## src/rtl/phy_rx_serial_paralelo.sv

```systemverilog
// Receive side of one PHY lane: finds byte alignment on COMMA, locks after BC_LOCK
// consecutive aligned commas, then delivers each non-COMMA byte with a valid flag.
module phy_rx_serial_paralelo #(
  parameter int                WIDTH   = 8,
  parameter logic [WIDTH-1:0]  COMMA   = WIDTH'(8'hBC),
  parameter int                BC_LOCK = 4
) (
  input  logic             clk_8f,
  input  logic             reset,
  input  logic             serial_in,
  output logic [WIDTH-1:0] data_out,
  output logic             valid_out,
  output logic             byte_strobe,
  output logic             active
);

  localparam int CNTW = (WIDTH > 1) ? $clog2(WIDTH) : 1;
  localparam int BCW  = $clog2(BC_LOCK + 1);
  localparam logic [CNTW-1:0] LAST_BIT  = CNTW'(WIDTH - 1);
  localparam logic [BCW-1:0]  BC_LOCK_V = BCW'(BC_LOCK);

  typedef enum logic [1:0] {SEARCH, ALIGN, ACTIVE} state_e;

  state_e            state_q, state_d;
  logic [WIDTH-1:0]  shreg_q, shreg_d;
  logic [CNTW-1:0]   bit_cnt_q, bit_cnt_d;
  logic [BCW-1:0]    bc_cnt_q, bc_cnt_d;
  logic [WIDTH-1:0]  data_q, data_d;
  logic              valid_q, valid_d;
  logic              strobe_q, strobe_d;
  logic              active_q, active_d;

  logic [WIDTH-1:0]  nxt;
  logic              is_comma;
  logic              boundary;
  logic [BCW-1:0]    bc_inc;

  // All decisions use the register value that includes the bit sampled at this edge.
  assign nxt      = {shreg_q[WIDTH-2:0], serial_in};
  assign is_comma = (nxt == COMMA);
  assign boundary = (state_q != SEARCH) && (bit_cnt_q == LAST_BIT);
  assign bc_inc   = bc_cnt_q + 1'b1;

  always_comb begin
    shreg_d   = nxt;
    state_d   = state_q;
    bit_cnt_d = bit_cnt_q;
    bc_cnt_d  = bc_cnt_q;
    data_d    = data_q;
    valid_d   = valid_q;
    strobe_d  = boundary;
    active_d  = active_q;
    case (state_q)
      SEARCH: begin
        bit_cnt_d = '0;
        if (is_comma) begin
          bc_cnt_d = BCW'(1);
          if (BC_LOCK == 1) begin
            state_d  = ACTIVE;
            active_d = 1'b1;
          end else begin
            state_d  = ALIGN;
          end
        end
      end
      ALIGN: begin
        bit_cnt_d = boundary ? '0 : bit_cnt_q + 1'b1;
        if (boundary) begin
          if (is_comma) begin
            bc_cnt_d = bc_inc;
            if (bc_inc == BC_LOCK_V) begin
              state_d  = ACTIVE;
              active_d = 1'b1;
            end
          end else begin
            // Misaligned or junk symbol: drop the partial lock and slide again.
            state_d   = SEARCH;
            bc_cnt_d  = '0;
            bit_cnt_d = '0;
          end
        end
      end
      ACTIVE: begin
        bit_cnt_d = boundary ? '0 : bit_cnt_q + 1'b1;
        if (boundary) begin
          if (is_comma) begin
            valid_d = 1'b0;
          end else begin
            data_d  = nxt;
            valid_d = 1'b1;
          end
        end
      end
      default: begin
        state_d   = SEARCH;
        bit_cnt_d = '0;
        bc_cnt_d  = '0;
      end
    endcase
  end

  always_ff @(posedge clk_8f or negedge reset) begin
    if (!reset) begin
      state_q   <= SEARCH;
      shreg_q   <= '0;
      bit_cnt_q <= '0;
      bc_cnt_q  <= '0;
      data_q    <= '0;
      valid_q   <= 1'b0;
      strobe_q  <= 1'b0;
      active_q  <= 1'b0;
    end else begin
      state_q   <= state_d;
      shreg_q   <= shreg_d;
      bit_cnt_q <= bit_cnt_d;
      bc_cnt_q  <= bc_cnt_d;
      data_q    <= data_d;
      valid_q   <= valid_d;
      strobe_q  <= strobe_d;
      active_q  <= active_d;
    end
  end

  assign data_out    = data_q;
  assign valid_out   = valid_q;
  assign byte_strobe = strobe_q;
  assign active      = active_q;

endmodule

```

## config.mk

```make
export PLATFORM = ihp-sg13g2
export DESIGN_NAME = phy_rx_serial_paralelo
export DESIGN_NICKNAME = d
export VERILOG_FILES = /design/src/rtl/phy_rx_serial_paralelo.sv
export SDC_FILE = /design/constraint.sdc
export NUM_CORES = 1
export LEC_CHECK = 0
export ABC_AREA = 1
export CORE_AREA = 18 18 81 84
export CTS_BUF_LIST = sg13g2_buf_8
export DETAILED_ROUTE_END_ITERATION = 16
export DIE_AREA = 0 0 99 102
export DONT_BUFFER_PORTS = 1
export PLACE_DENSITY = 0.72
export SYNTH_ARGS = -nofsm -noshare
export SYNTH_HDL_FRONTEND = slang
export SYNTH_SLANG_ARGS = --single-unit
```

## constraint.sdc

```tcl
create_clock -name clk_8f -period 1 [get_ports clk_8f]
set_input_delay 0.05 -clock clk_8f [delete_from_list [all_inputs] [get_ports clk_8f]]
set_output_delay 0.05 -clock clk_8f [all_outputs]
set_load 0.1 [all_outputs]
```

## ihp-sg13g2_excerpts/config.mk

```make
# Excerpt of ihp-sg13g2/config.mk
# A value set with ?= is a default, which the design's own settings replace.
export DONT_USE_CELLS += \
sg13g2_lgcp_1 \
sg13g2_sighold \
sg13g2_slgcp_1 \
sg13g2_dfrbp_2
export IO_PLACER_V ?= Metal2
export IO_PLACER_H ?= Metal3
export CORE_MARGIN ?= 17.5
export PLACE_DENSITY ?= 0.65
export MIN_ROUTING_LAYER    ?= Metal2
export MAX_ROUTING_LAYER    ?= Metal5
```

## ihp-sg13g2_excerpts/tech.lef

```lef
# Excerpt of ihp-sg13g2/lef/sg13g2_tech.lef
LAYER Metal1
  TYPE ROUTING ;
  DIRECTION HORIZONTAL ;
  PITCH 0.42 ;
  WIDTH 0.16 ;
END Metal1
LAYER Metal2
  TYPE ROUTING ;
  DIRECTION VERTICAL ;
  PITCH 0.48 ;
  WIDTH 0.20 ;
END Metal2
LAYER Metal3
  TYPE ROUTING ;
  DIRECTION HORIZONTAL ;
  PITCH 0.42 ;
  WIDTH 0.20 ;
END Metal3
LAYER Metal4
  TYPE ROUTING ;
  DIRECTION VERTICAL ;
  PITCH 0.48 ;
  WIDTH 0.20 ;
END Metal4
LAYER Metal5
  TYPE ROUTING ;
  DIRECTION HORIZONTAL ;
  PITCH 0.42 ;
  WIDTH 0.20 ;
END Metal5
# Excerpt of ihp-sg13g2/lef/sg13g2_stdcell.lef
SITE CoreSite
  CLASS CORE ;
  SIZE 0.48 BY 3.78 ;
END CoreSite
```

## ihp-sg13g2_excerpts/setRC.tcl

```tcl
# Excerpt of ihp-sg13g2/setRC.tcl
# kohm/um and pF/um, for estimates until the routed wires are extracted.
set_layer_rc -layer Metal2 -resistance 2.53519E-03 -capacitance 1.69121E-04
set_layer_rc -layer Metal3 -resistance 1.54329E-03 -capacitance 1.82832E-04
set_layer_rc -layer Metal4 -resistance 6.31424E-04 -capacitance 1.66454E-04
set_layer_rc -layer Metal5 -resistance 6.84051E-04 -capacitance 8.57431E-05
set_wire_rc -signal -resistance 2.07259E-03 -capacitance 1.73072E-04
set_wire_rc -clock -resistance 2.48603E-03 -capacitance 1.44812E-04
```

## ihp-sg13g2_excerpts/cells.lib

```liberty
/* An excerpt, not the whole library; the values are those that the flow read. It holds, for a
   selection of cell families, the type with the most instances after synthesis (run 1). It also
   covers part of the worst setup path after synthesis (run 1). Delay tables are given for some arcs
   of that path, cut to the rows and columns near its slews and loads. Where several tables fit an
   arc's edges, the slowest sets its delay; tables that set no delay on this path are left out.
   Everything else is left out. */
/* ihp-sg13g2/lib/sg13g2_stdcell_typ_1p20V_25C.lib */
library (sg13g2_stdcell_typ_1p20V_25C) {
  delay_model : table_lookup;
  capacitive_load_unit (1,pf);
  leakage_power_unit : "1pW";
  time_unit : "1ns";
  voltage_unit : "1V";
  nom_temperature : 25;
  nom_voltage : 1.2;
  operating_conditions (sg13g2_stdcell_typ_1p20V_25C) {
    process : 1;
    temperature : 25;
    voltage : 1.2;
  }
  lu_table_template (TIMING_DELAY_7x7ds1) {
    variable_1 : input_net_transition;
    variable_2 : total_output_net_capacitance;
  }
  cell (sg13g2_buf_8) {
    area : 23.5872;
    pin (X) {
      direction : "output";
      function : "A";
      timing () {
        related_pin : "A";
        timing_sense : positive_unate;
        timing_type : combinational;
        cell_fall (TIMING_DELAY_7x7ds1) {
          index_1 ("0.0186, 0.0966, 0.174");
          index_2 ("0.001, 0.1872");
          values ( \
            "0.0630408, 0.128584", \
            "0.100198, 0.166951", \
            "0.124937, 0.193854" \
          );
        }
      }
    }
    pin (A) {
      direction : "input";
      capacitance : 0.00856578;
    }
  }
  cell (sg13g2_dfrbpq_1) {
    area : 48.9888;
    cell_leakage_power : 510.516;
    pin (Q) {
      direction : "output";
      function : "IQ";
      timing () {
        related_pin : "CLK";
        timing_sense : non_unate;
        timing_type : rising_edge;
        cell_rise (TIMING_DELAY_7x7ds1) {
          index_1 ("0.0186, 0.0966");
          index_2 ("0.001, 0.0234");
          values ( \
            "0.156312, 0.221556", \
            "0.193883, 0.259702" \
          );
        }
      }
    }
    pin (CLK) {
      direction : "input";
      capacitance : 0.00276968;
    }
    pin (D) {
      direction : "input";
      capacitance : 0.00141962;
    }
    pin (RESET_B) {
      direction : "input";
      capacitance : 0.00508666;
    }
    ff (IQ,IQN) {
      clear : "RESET_B'";
      clocked_on : "CLK";
      next_state : "D";
    }
  }
  cell (sg13g2_inv_1) {
    area : 5.4432;
    cell_leakage_power : 63.0032;
    pin (Y) {
      direction : "output";
      function : "!(A)";
    }
    pin (A) {
      direction : "input";
      capacitance : 0.00286745;
    }
  }
  cell (sg13g2_mux2_1) {
    area : 18.144;
    pin (X) {
      direction : "output";
      function : "(!S*A0)+(S*A1)";
      timing () {
        related_pin : "S";
        timing_sense : negative_unate;
        timing_type : combinational;
        when : "(A0 * !A1)";
        cell_rise (TIMING_DELAY_7x7ds1) {
          index_1 ("0.0186, 0.0966, 0.174");
          index_2 ("0.001, 0.0234");
          values ( \
            "0.115562, 0.184804", \
            "0.148863, 0.218209", \
            "0.169573, 0.238893" \
          );
        }
      }
    }
    pin (A0) {
      direction : "input";
      capacitance : 0.00278055;
    }
    pin (A1) {
      direction : "input";
      capacitance : 0.00288461;
    }
    pin (S) {
      direction : "input";
      capacitance : 0.00505031;
    }
  }
  cell (sg13g2_nand2_1) {
    area : 7.2576;
    cell_leakage_power : 81.2456;
    pin (Y) {
      direction : "output";
      function : "!(A*B)";
    }
    pin (A) {
      direction : "input";
      capacitance : 0.00288593;
    }
    pin (B) {
      direction : "input";
      capacitance : 0.00297812;
    }
  }
  cell (sg13g2_nand3_1) {
    area : 9.072;
    pin (Y) {
      direction : "output";
      function : "!(A*B*C)";
      timing () {
        related_pin : "B";
        timing_sense : negative_unate;
        timing_type : combinational;
        cell_fall (TIMING_DELAY_7x7ds1) {
          index_1 ("0.0186, 0.0966");
          index_2 ("0.001, 0.0234, 0.039");
          values ( \
            "0.0533148, 0.188643, 0.281644", \
            "0.0793009, 0.223065, 0.316535" \
          );
        }
      }
    }
    pin (A) {
      direction : "input";
      capacitance : 0.00287977;
    }
    pin (B) {
      direction : "input";
      capacitance : 0.00300949;
    }
    pin (C) {
      direction : "input";
      capacitance : 0.00297917;
    }
  }
  cell (sg13g2_nor2_1) {
    area : 7.2576;
    cell_leakage_power : 82.9235;
    pin (Y) {
      direction : "output";
      function : "!(A+B)";
    }
    pin (A) {
      direction : "input";
      capacitance : 0.00304068;
    }
    pin (B) {
      direction : "input";
      capacitance : 0.00291906;
    }
  }
  cell (sg13g2_nor2_2) {
    area : 10.8864;
    pin (Y) {
      direction : "output";
      function : "!(A+B)";
      timing () {
        related_pin : "B";
        timing_sense : negative_unate;
        timing_type : combinational;
        cell_rise (TIMING_DELAY_7x7ds1) {
          index_1 ("0.0966, 0.174");
          index_2 ("0.001, 0.0234, 0.039");
          values ( \
            "0.0515849, 0.133242, 0.179925", \
            "0.062146, 0.161613, 0.212425" \
          );
        }
      }
    }
    pin (A) {
      direction : "input";
      capacitance : 0.00580332;
    }
    pin (B) {
      direction : "input";
      capacitance : 0.00560432;
    }
  }
}
```

# [Cells and area after synthesis (run 1), for the excerpt's cell types]
[synth_cell_usage] cell="dfrbpq_1" n=26 area_um2=1273.7
[synth_cell_usage] cell="nand2_1" n=20 area_um2=145.2
[synth_cell_usage] cell="inv_1" n=11 area_um2=59.9
[synth_cell_usage] cell="nor2_1" n=7 area_um2=50.8
[synth_cell_usage] cell="nand3_1" n=5 area_um2=45.4
[synth_cell_usage] cell="mux2_1" n=3 area_um2=54.4
[synth_cell_usage] cell="nor2_2" n=3 area_um2=32.7
[synth_cell_usage] cell="buf_8" n=1 area_um2=23.6
[synth_cell_usage] cell="types not in the excerpt (10)" n=22 area_um2=234.1
[synth_cell_usage] cell="total" n=98 area_um2=1919.6

# [Worst setup path after synthesis (run 1), arc by arc]
# No wires, ideal clock.
[synth_launch] kind="register to register" launch_clock_arrival_ns=0.0000
[synth_path_arcs] cell="dfrbpq_1" pins="CLK -> Q" edge_in_out="rise -> rise" input_slew_ns=0.0000 fanout=4 output_load_pF=0.0122 arc_delay_ns=0.1800
[synth_path_arcs] cell="nand3_1" pins="B -> Y" edge_in_out="rise -> fall" input_slew_ns=0.0602 fanout=5 output_load_pF=0.0174 arc_delay_ns=0.1698
[synth_path_arcs] cell="nor2_2" pins="B -> Y" edge_in_out="fall -> rise" input_slew_ns=0.1660 fanout=2 output_load_pF=0.0095 arc_delay_ns=0.0980
[synth_path_arcs] cell="nand2_2" pins="B -> Y" edge_in_out="rise -> fall" input_slew_ns=0.0812 fanout=3 output_load_pF=0.0184 arc_delay_ns=0.0946
[synth_path_arcs] cell="buf_8" pins="A -> X" edge_in_out="fall -> fall" input_slew_ns=0.0707 fanout=10 output_load_pF=0.0361 arc_delay_ns=0.1004
[synth_path_arcs] cell="mux2_1" pins="S -> X" edge_in_out="fall -> rise" input_slew_ns=0.0306 fanout=1 output_load_pF=0.0014 arc_delay_ns=0.1220
[synth_capture] arrival_ns=0.7647 required_ns=0.8762 setup_slack_ns=0.1115

==> flow_summary.html, run 1 <==
<table>
<tr><th>Metric</th><th>Value</th></tr>
<tr><th colspan="2">Layout</th></tr>
<tr><td>N_diodes</td><td>0</td></tr>
<tr><td>Layout Area Growth over Synthesis</td><td>15.97%</td></tr>
<tr><td>Number of nets in the layout</td><td>127</td></tr>
<tr><td>Leading cell type in the layout, fill and taps excluded</td><td>dfrbpq_1</td></tr>
<tr><td>Ratio of cells with drive above 1 in the final layout</td><td>26.61%</td></tr>
<tr><td>Most frequent cells in the layout</td><td>dfrbpq_1 (22), nand2_1 (17), inv_1 (13)</td></tr>
<tr><td>Final cell count without fillers</td><td>124</td></tr>
<tr><td>Finished layout cell area</td><td>0.002226 mm²</td></tr>
<tr><th colspan="2">Placement</th></tr>
<tr><td>Cell count after placement</td><td>113</td></tr>
<tr><td>Placed inst area</td><td>0.002032 mm²</td></tr>
<tr><td>Final weighted congestion in routability-driven placement</td><td>0.4708</td></tr>
<tr><td>Half-perimeter wire length after placement</td><td>1818 µm</td></tr>
<tr><td>Buffers on Ports</td><td>0</td></tr>
<tr><td>Worst slack, placed</td><td>0.04032 ns</td></tr>
<tr><th colspan="2">Timing</th></tr>
<tr><td>Max_slew headroom</td><td>83.53%</td></tr>
<tr><td>Clock tree skew after final layout</td><td>0.002542 ns</td></tr>
<tr><td>Final min period</td><td>0.9382 ns</td></tr>
<tr><td>Upper clock frequency limit</td><td>1066 MHz</td></tr>
<tr><td>Final period util</td><td>93.82%</td></tr>
<tr><td>Max-fanout violation count</td><td>0</td></tr>
<tr><td>Tightest Pin Transition</td><td>0.4130 ns</td></tr>
<tr><td>Hold violation total from the final report</td><td>0</td></tr>
<tr><td>Pins Over Slew Limit</td><td>0</td></tr>
<tr><td>Worst hold slack after final layout</td><td>0.005248 ns</td></tr>
<tr><td>Setup Viol. Count Final</td><td>0</td></tr>
<tr><td>Setup TNS Final</td><td>0 ns</td></tr>
<tr><td>Setup repair after global routing missed its margin</td><td>yes</td></tr>
<tr><td>Least setup slack across all paths after layout</td><td>0.06178 ns</td></tr>
<tr><th colspan="2">GRT</th></tr>
<tr><td>Global-route usage over all layers</td><td>3.838%</td></tr>
<tr><td>Largest net degree at the start of global routing</td><td>27</td></tr>
<tr><td>Global route overflow</td><td>0</td></tr>
<tr><td>Antenna violations before repair</td><td>0</td></tr>
<tr><td>Vias in the first global route</td><td>715</td></tr>
<tr><td>First-pass GRT wire length</td><td>4212 µm</td></tr>
<tr><th colspan="2">Clock tree</th></tr>
<tr><td>TritonCTS buffer count</td><td>5</td></tr>
<tr><td>Clk pin slew, worst setup/hold paths</td><td>0.03 ns</td></tr>
<tr><td>Number of levels the H-tree was split into</td><td>2</td></tr>
<tr><td>Root buf cell</td><td>buf_8</td></tr>
<tr><td>Later-pin clock latency in the skew report</td><td>0.14 ns</td></tr>
<tr><td>Clock tree from TritonCTS</td><td>built</td></tr>
<tr><td>Sink count of the clock tree</td><td>26</td></tr>
<tr><td>Deepest clock path buffer count</td><td>2</td></tr>
<tr><th colspan="2">Synthesis</th></tr>
<tr><td>Syn_area_per_cell</td><td>19.59 µm²</td></tr>
<tr><td>Syn Nets</td><td>101</td></tr>
<tr><td>Area contributors post-synth</td><td>dfrbpq_1 (66%), nand2_1 (7.6%), inv_1 (3.1%)</td></tr>
<tr><td>Cell count after synthesis</td><td>98</td></tr>
<tr><td>Synth Warn #</td><td>1</td></tr>
<tr><td>Portion of the post-synthesis area used by sequential elements</td><td>66.35%</td></tr>
<tr><td>Synthesis-stage register bit count</td><td>26</td></tr>
<tr><td>Dominant cell type by area after synthesis</td><td>dfrbpq_1</td></tr>
<tr><td>Netlist area before placement</td><td>0.001920 mm²</td></tr>
<tr><td>Yosys top cell area share</td><td>66.35%</td></tr>
<tr><td>Library cells used by synthesis</td><td>18</td></tr>
<tr><th colspan="2">Power and ir drop</th></tr>
<tr><td>Ratio of total power to cell area</td><td>952.6 mW/mm²</td></tr>
<tr><td>Worst-case vdd ir drop</td><td>7159 µV</td></tr>
<tr><td>Leakage power total</td><td>0.1235 µW</td></tr>
<tr><th colspan="2">Floorplanning</th></tr>
<tr><td>Std cell rows</td><td>17</td></tr>
<tr><td>Horizontal extent of the die</td><td>99 µm</td></tr>
<tr><td>Core Region</td><td>0.004010 mm²</td></tr>
<tr><td>Number of well taps</td><td>0</td></tr>
<tr><td>Number of primary I/O pins</td><td>14</td></tr>
<tr><td>Vertical extent of the die</td><td>102 µm</td></tr>
<tr><td>Initial standard-cell utilization of the core</td><td>47.87%</td></tr>
<tr><td>Die Footprint</td><td>0.01010 mm²</td></tr>
<tr><th colspan="2">Critical path</th></tr>
<tr><td>Arrival time of data at the critical path endpoint</td><td>0.96 ns</td></tr>
<tr><td>Critical Path RT</td><td>1.02 ns</td></tr>
<tr><td>Endpoint class of the critical path</td><td>flop</td></tr>
<tr><td>Type of the setup path with the least slack</td><td>flop to flop</td></tr>
<tr><td>RR Startpoint</td><td>bit_cnt_q[0]</td></tr>
<tr><td>Worst Path Max Fanout</td><td>5</td></tr>
<tr><td>Timing startpoint of the critical path</td><td>bit_cnt_q[0]</td></tr>
<tr><td>Kind of start point of the critical path</td><td>flop</td></tr>
<tr><th colspan="2">Run status</th></tr>
<tr><td>Result of the run</td><td>completed</td></tr>
<tr><th colspan="2">Route</th></tr>
<tr><td>1st-iter DRT viols</td><td>22</td></tr>
<tr><td>Vias</td><td>721</td></tr>
<tr><td>First-pass detailed-route iteration total</td><td>4</td></tr>
<tr><td>WL per Instance</td><td>20.71 µm</td></tr>
<tr><td>Routed via count divided by cell count</td><td>5.815</td></tr>
<tr><td>Final wirelength</td><td>2568 µm</td></tr>
<tr><td>Total DRC errors in the routed layout</td><td>0</td></tr>
<tr><td>Final antenna-violating net count</td><td>0</td></tr>
<tr><th colspan="2">Min path</th></tr>
<tr><td>Hold crit path type</td><td>input pin to asynchronous set/reset pin</td></tr>
<tr><th colspan="2">Job</th></tr>
<tr><td>Max-cap violations</td><td>0</td></tr>
</table>
repair_timing:
action,4_1_cts,5_1_grt
hold buffers,1,0
resized for setup,0,10
hold endpoints to repair,1,0
setup buffers,0,3
setup endpoints to repair,0,13
state kept, by name (all words and copies together) (netlist names):
name,cells
data_out,8
shreg_q,7
bc_cnt_q,3
bit_cnt_q,3
state_q,2
active,1
byte_strobe,1
valid_out,1
stage by stage:
step	utilization (%)	power, µW
finish	55.52	2121
global route	55.52	2172
CTS	54.30	2124
detailed placement	50.68	1505
global placement	50.68	1504
floorplan	-	1487
cells by family after synthesis:
kind of cell	synth area share, %
and+or+nand+nor	17.30
DFF	66.35
buffers and inverters	4.726
AOI/OAI and AO/OA	5.198
muxes	4.915
xor gates and xnor gates	1.512
where the power goes:
group          total [µW]  internal (µW)  switching [µW]
Clock                 620            375             245
Combinational        90.3           20.6            69.7
Sequential           1410           1400            9.54
Total                2120           1800             324
Yosys cell counts, drive strengths merged:
library cell   n
o21ai          6
nand2         21
inv           12
nand3          5
dfrbpq        26
a21oi          5
nor2b          1
buf            1
nand2b         2
nor2          10
mux2           5
nor3           1
xor2           2
nand4          1
layer usage:
metal | track usage (%) | wire length (µm) | share of wire (%) | vias up
Metal1 | - | - | - | 383
Metal2 | 9.544 | 1421 | 55 | 334
Metal3 | 6.094 | 1132 | 44 | 4
Metal4 | 0.04701 | 14 | 0.55 | 0
Metal5 | 0 | 0 | 0 | -
critical path, cell delays in order, from the launching register on:
cell	delay [ns]
dfrbpq_2	0.20
nand3_1	0.12
buf_1	0.11
nor2_2	0.07
nand2_2	0.07
buf_2	0.11
mux2_1	0.14
final timing paths:
check                         endpoint  slack [ns]  cells past startpoint
hold / removal             bc_cnt_q[0]       0.005                      0
setup reg to reg           data_out[5]        0.06                      6
min in group clk_8f        data_out[0]        0.05                      2
hold reg to reg             shreg_q[1]        0.20                      0
setup / recovery           data_out[5]        0.06                      6
max in group asynchronous  data_out[4]        0.97                      0
cell type report:
| type | count | area, µm² |
|---|---|---|
| sequential | 26 | 1281 |
| timing repair buffer | 20 | 176.0 |
| multi-input combinational | 59 | 573.4 |
| fill | 220 | 1784 |
| inverter | 12 | 67.13 |
| clock buffer | 5 | 117.9 |
| clock inverter | 2 | 10.89 |
Power figures use the tool's default switching activity.
==> run 2, diff against run 1 <==
- SETUP_SLACK_MARGIN: default -> 0.2
==> flow_summary.html, run 2 (synthesis gave the netlist of run 1 again) <==
<table>
<tr><th>Metric</th><th>Value</th></tr>
<tr><th colspan="2">Power and ir drop</th></tr>
<tr><td>Ratio of total power to cell area</td><td>857.6 mW/mm² (was 952.6 mW/mm²)</td></tr>
<tr><td>Design internal power</td><td>1807 µW (was 1796 µW)</td></tr>
<tr><td>Fraction of power spent switching nets</td><td>15.79% (was 15.29%)</td></tr>
<tr><td>Fraction of power consumed by combinational cells</td><td>4.8% (was 4.3%)</td></tr>
<tr><td>Leakage power total</td><td>0.1133 µW (was 0.1235 µW)</td></tr>
<tr><td>Clk pwr share</td><td>29.2% (was 29.3%)</td></tr>
<tr><td>Power share of the sequential group</td><td>66.1% (was 66.5%)</td></tr>
<tr><td>Net switching power of the design</td><td>338.8 µW (was 324.3 µW)</td></tr>
<tr><td>Worst-case vdd ir drop</td><td>2832 µV (was 7159 µV)</td></tr>
<tr><th colspan="2">Route</th></tr>
<tr><td>Total DRC errors in the routed layout</td><td>0 (unchanged)</td></tr>
<tr><td>1st-iter DRT viols</td><td>50 (was 22)</td></tr>
<tr><td>Final antenna-violating net count</td><td>0 (unchanged)</td></tr>
<tr><td>Routed via count divided by cell count</td><td>5.634 (was 5.815)</td></tr>
<tr><td>WL per Instance</td><td>22.55 µm (was 20.71 µm)</td></tr>
<tr><td>Final wirelength</td><td>3202 µm (was 2568 µm)</td></tr>
<tr><td>Vias</td><td>800 (was 721)</td></tr>
<tr><td>First-pass detailed-route iteration total</td><td>4 (unchanged)</td></tr>
<tr><th colspan="2">Critical path</th></tr>
<tr><td>Arrival time of data at the critical path endpoint</td><td>0.98 ns (was 0.96 ns)</td></tr>
<tr><td>Max stage delay on crit path</td><td>0.19 ns (was 0.20 ns)</td></tr>
<tr><td>Cell mode on critical path</td><td>buf_1</td></tr>
<tr><td>Kind of start point of the critical path</td><td>flop (unchanged)</td></tr>
<tr><td>Critical Path RT</td><td>1.01 ns (was 1.02 ns)</td></tr>
<tr><td>Cell at the slowest stage of the critical path</td><td>dfrbpq_2 (unchanged)</td></tr>
<tr><td>Timing startpoint of the critical path</td><td>bit_cnt_q[1] (was bit_cnt_q[0])</td></tr>
<tr><td>Type of the setup path with the least slack</td><td>flop to flop (unchanged)</td></tr>
<tr><td>RR Startpoint</td><td>bit_cnt_q[1] (was bit_cnt_q[0])</td></tr>
<tr><td>Sequence of cells on the critical path</td><td>nand3_1 -&gt; buf_1 -&gt; buf_1 -&gt; buf_1 -&gt; buf_2 -&gt; buf_8 -&gt; o21ai_1 (was nand3_1 -&gt; buf_1 -&gt; nor2_2 -&gt; nand2_2 -&gt; buf_2 -&gt; mux2_1)</td></tr>
<tr><td>Worst Path Max Fanout</td><td>3 (was 5)</td></tr>
<tr><td>Endpoint class of the critical path</td><td>flop (unchanged)</td></tr>
<tr><th colspan="2">Timing</th></tr>
<tr><td>Least setup slack across all paths after layout</td><td>0.03849 ns (was 0.06178 ns)</td></tr>
<tr><td>Pins Over Slew Limit</td><td>0 (unchanged)</td></tr>
<tr><td>Setup repair after global routing missed its margin</td><td>yes (unchanged)</td></tr>
<tr><td>Setup Viol. Count Final</td><td>0 (unchanged)</td></tr>
<tr><td>Final min period</td><td>0.9615 ns (was 0.9382 ns)</td></tr>
<tr><td>Tightest Pin Transition</td><td>0.4173 ns (was 0.4130 ns)</td></tr>
<tr><td>Upper clock frequency limit</td><td>1040 MHz (was 1066 MHz)</td></tr>
<tr><td>Clock tree skew after final layout</td><td>0.002272 ns (was 0.002542 ns)</td></tr>
<tr><td>Max_slew headroom</td><td>83.36% (was 83.53%)</td></tr>
<tr><td>Max-fanout violation count</td><td>0 (unchanged)</td></tr>
<tr><td>Hold violation total from the final report</td><td>0 (unchanged)</td></tr>
<tr><td>Final period util</td><td>96.15% (was 93.82%)</td></tr>
<tr><th colspan="2">Floorplanning</th></tr>
<tr><td>Vertical extent of the die</td><td>102 µm (unchanged)</td></tr>
<tr><td>Core Region</td><td>0.004010 mm² (unchanged)</td></tr>
<tr><td>Initial standard-cell utilization of the core</td><td>47.87% (unchanged)</td></tr>
<tr><td>Horizontal extent of the die</td><td>99 µm (unchanged)</td></tr>
<tr><td>Die Footprint</td><td>0.01010 mm² (unchanged)</td></tr>
<tr><td>Number of primary I/O pins</td><td>14 (unchanged)</td></tr>
<tr><td>Number of well taps</td><td>0 (unchanged)</td></tr>
<tr><td>Std cell rows</td><td>17 (unchanged)</td></tr>
<tr><th colspan="2">Layout</th></tr>
<tr><td>Ratio of cells with drive above 1 in the final layout</td><td>40.85% (was 26.61%)</td></tr>
<tr><td>Combined flip-flop and latch cell area</td><td>0.001292 mm² (was 0.001281 mm²)</td></tr>
<tr><td>Area occupied by multi-input gates</td><td>626.0 µm² (was 573.4 µm²)</td></tr>
<tr><td>Number of nets in the layout</td><td>145 (was 127)</td></tr>
<tr><td>Most frequent cells in the layout</td><td>buf_1 (21), dfrbpq_1 (16), nand2_2 (12) (was dfrbpq_1 (22), nand2_1 (17), inv_1 (13))</td></tr>
<tr><td>N_diodes</td><td>0 (unchanged)</td></tr>
<tr><td>Final-layout fill cell count</td><td>194 (was 220)</td></tr>
<tr><td>Layout Area Growth over Synthesis</td><td>30.34% (was 15.97%)</td></tr>
<tr><td>Leading cell type in the layout, fill and taps excluded</td><td>buf_1 (was dfrbpq_1)</td></tr>
<tr><td>Flip-flop count of the largest register, all copies and words added</td><td>8 (unchanged)</td></tr>
<tr><td>Post-route core utilization</td><td>62.40% (was 55.52%)</td></tr>
<tr><th colspan="2">GRT</th></tr>
<tr><td>First-pass GRT wire length</td><td>5198 µm (was 4212 µm)</td></tr>
<tr><td>Vias in the first global route</td><td>821 (was 715)</td></tr>
<tr><td>Antenna violations before repair</td><td>0 (unchanged)</td></tr>
<tr><td>Global route overflow</td><td>0 (unchanged)</td></tr>
<tr><td>Largest net degree at the start of global routing</td><td>27 (unchanged)</td></tr>
<tr><td>Global-route usage over all layers</td><td>4.829% (was 3.838%)</td></tr>
<tr><th colspan="2">Placement</th></tr>
<tr><td>Buffers on Ports</td><td>0 (unchanged)</td></tr>
<tr><td>Worst slack, placed</td><td>0.04280 ns (was 0.04032 ns)</td></tr>
<tr><td>Final weighted congestion in routability-driven placement</td><td>0.4688 (was 0.4708)</td></tr>
<tr><td>Half-perimeter wire length after placement</td><td>2009 µm (was 1818 µm)</td></tr>
<tr><th colspan="2">Clock tree</th></tr>
<tr><td>Deepest clock path buffer count</td><td>2 (unchanged)</td></tr>
<tr><td>Clk pin slew, worst setup/hold paths</td><td>0.03 ns (about the same)</td></tr>
<tr><td>Number of levels the H-tree was split into</td><td>2 (unchanged)</td></tr>
<tr><td>Later-pin clock latency in the skew report</td><td>0.14 ns (about the same)</td></tr>
<tr><td>Root buf cell</td><td>buf_8 (unchanged)</td></tr>
<tr><td>Clock tree from TritonCTS</td><td>built (unchanged)</td></tr>
<tr><td>TritonCTS buffer count</td><td>5 (unchanged)</td></tr>
<tr><td>Sink count of the clock tree</td><td>26 (unchanged)</td></tr>
<tr><th colspan="2">Job</th></tr>
<tr><td>Max-cap violations</td><td>0 (unchanged)</td></tr>
<tr><th colspan="2">Min path</th></tr>
<tr><td>Hold crit path type</td><td>input pin to asynchronous set/reset pin (unchanged)</td></tr>
<tr><th colspan="2">Run status</th></tr>
<tr><td>Result of the run</td><td>completed (unchanged)</td></tr>
</table>
run 2: changes by cell type in the layout (fill, tap and decap cells not counted), sizes merged:
cell	before	now
buf	24	41
dlygate4sd3	1	2
run 2: final timing paths:
path / endpoint / slack, ns / depth (start not counted)
setup / recovery: active / 0.04 / 7
hold / removal: bc_cnt_q[2] / 0.003 / 0
setup reg to reg: active / 0.04 / 7
hold reg to reg: shreg_q[6] / 0.23 / 0
max in group asynchronous: state_q[1] / 0.52 / 1
min in group clk_8f: data_out[0] / 0.07 / 2
run 2: per-stage QoR:
| step | instances | power (µW) | hold slack, ns | area (µm²) | TNS [ns] |
|---|---|---|---|---|---|
| 2_1_floorplan | 98 | 1488 | 0.08223 | 1932 | 0 |
| 4_1_cts | 135 | 2142 | 0.008433 | 2388 | 0 |
| 3_5_place_dp | 112 | 1509 | 0.08259 | 2050 | 0 |
| 5_1_grt | 142 | 2186 | 0.001977 | 2502 | -0.005428 |
| 6_report | 142 | 2146 | 0.003465 | 2502 | 0 |
| 3_3_place_gp | 112 | 1506 | 0.08273 | 2050 | 0 |
run 2: metal layers:
layer | wire [µm] | GRT usage [%] | share of wire, % | vias up
Metal1 | - | - | - | 425
Metal2 | 1939 | 13.49 | 61 | 361
Metal3 | 1171 | 6.540 | 37 | 14
Metal4 | 92 | 0 | 2.9 | 0
Metal5 | 0 | 0 | 0 | -
run 2: what timing repair did:
action,CTS,global route
endpoints found under the hold margin,1,4
setup endpoints to repair,15,17
setup buffers,15,6
pin swaps,5,10
cloned,0,0
resized for setup,25,11
hold buffers,1,1
run 2: worst max-delay path, delay by kind of cell (launching register included):
family,cells,cell delay [ns]
flip-flops,1,0.19
AO/OA/AOI/OAI,1,0.08
AND/OR/NAND/NOR,1,0.15
buffers and inverters,5,0.42
run 2: power groups by stage:
| stage | clock network, µW | registers [µW] | logic, µW |
|---|---|---|---|
| floorplan | 0 | 1470 | 14.0 |
| global placement | 0 | 1420 | 87.2 |
| detailed placement | 0 | 1420 | 88.0 |
| CTS | 628 | 1410 | 98.4 |
| global route | 657 | 1420 | 108 |
| finish | 626 | 1420 | 103 |
run 2: cell type report:
cell class,instances,share of cell area (%)
Timing Repair Buffer,38,15.16
Clock inverter,2,0.4351
Multi-Input combinational cell,59,25.02
Sequential cell,26,51.63
Inverter,12,3.046
Clock buffer,5,4.714
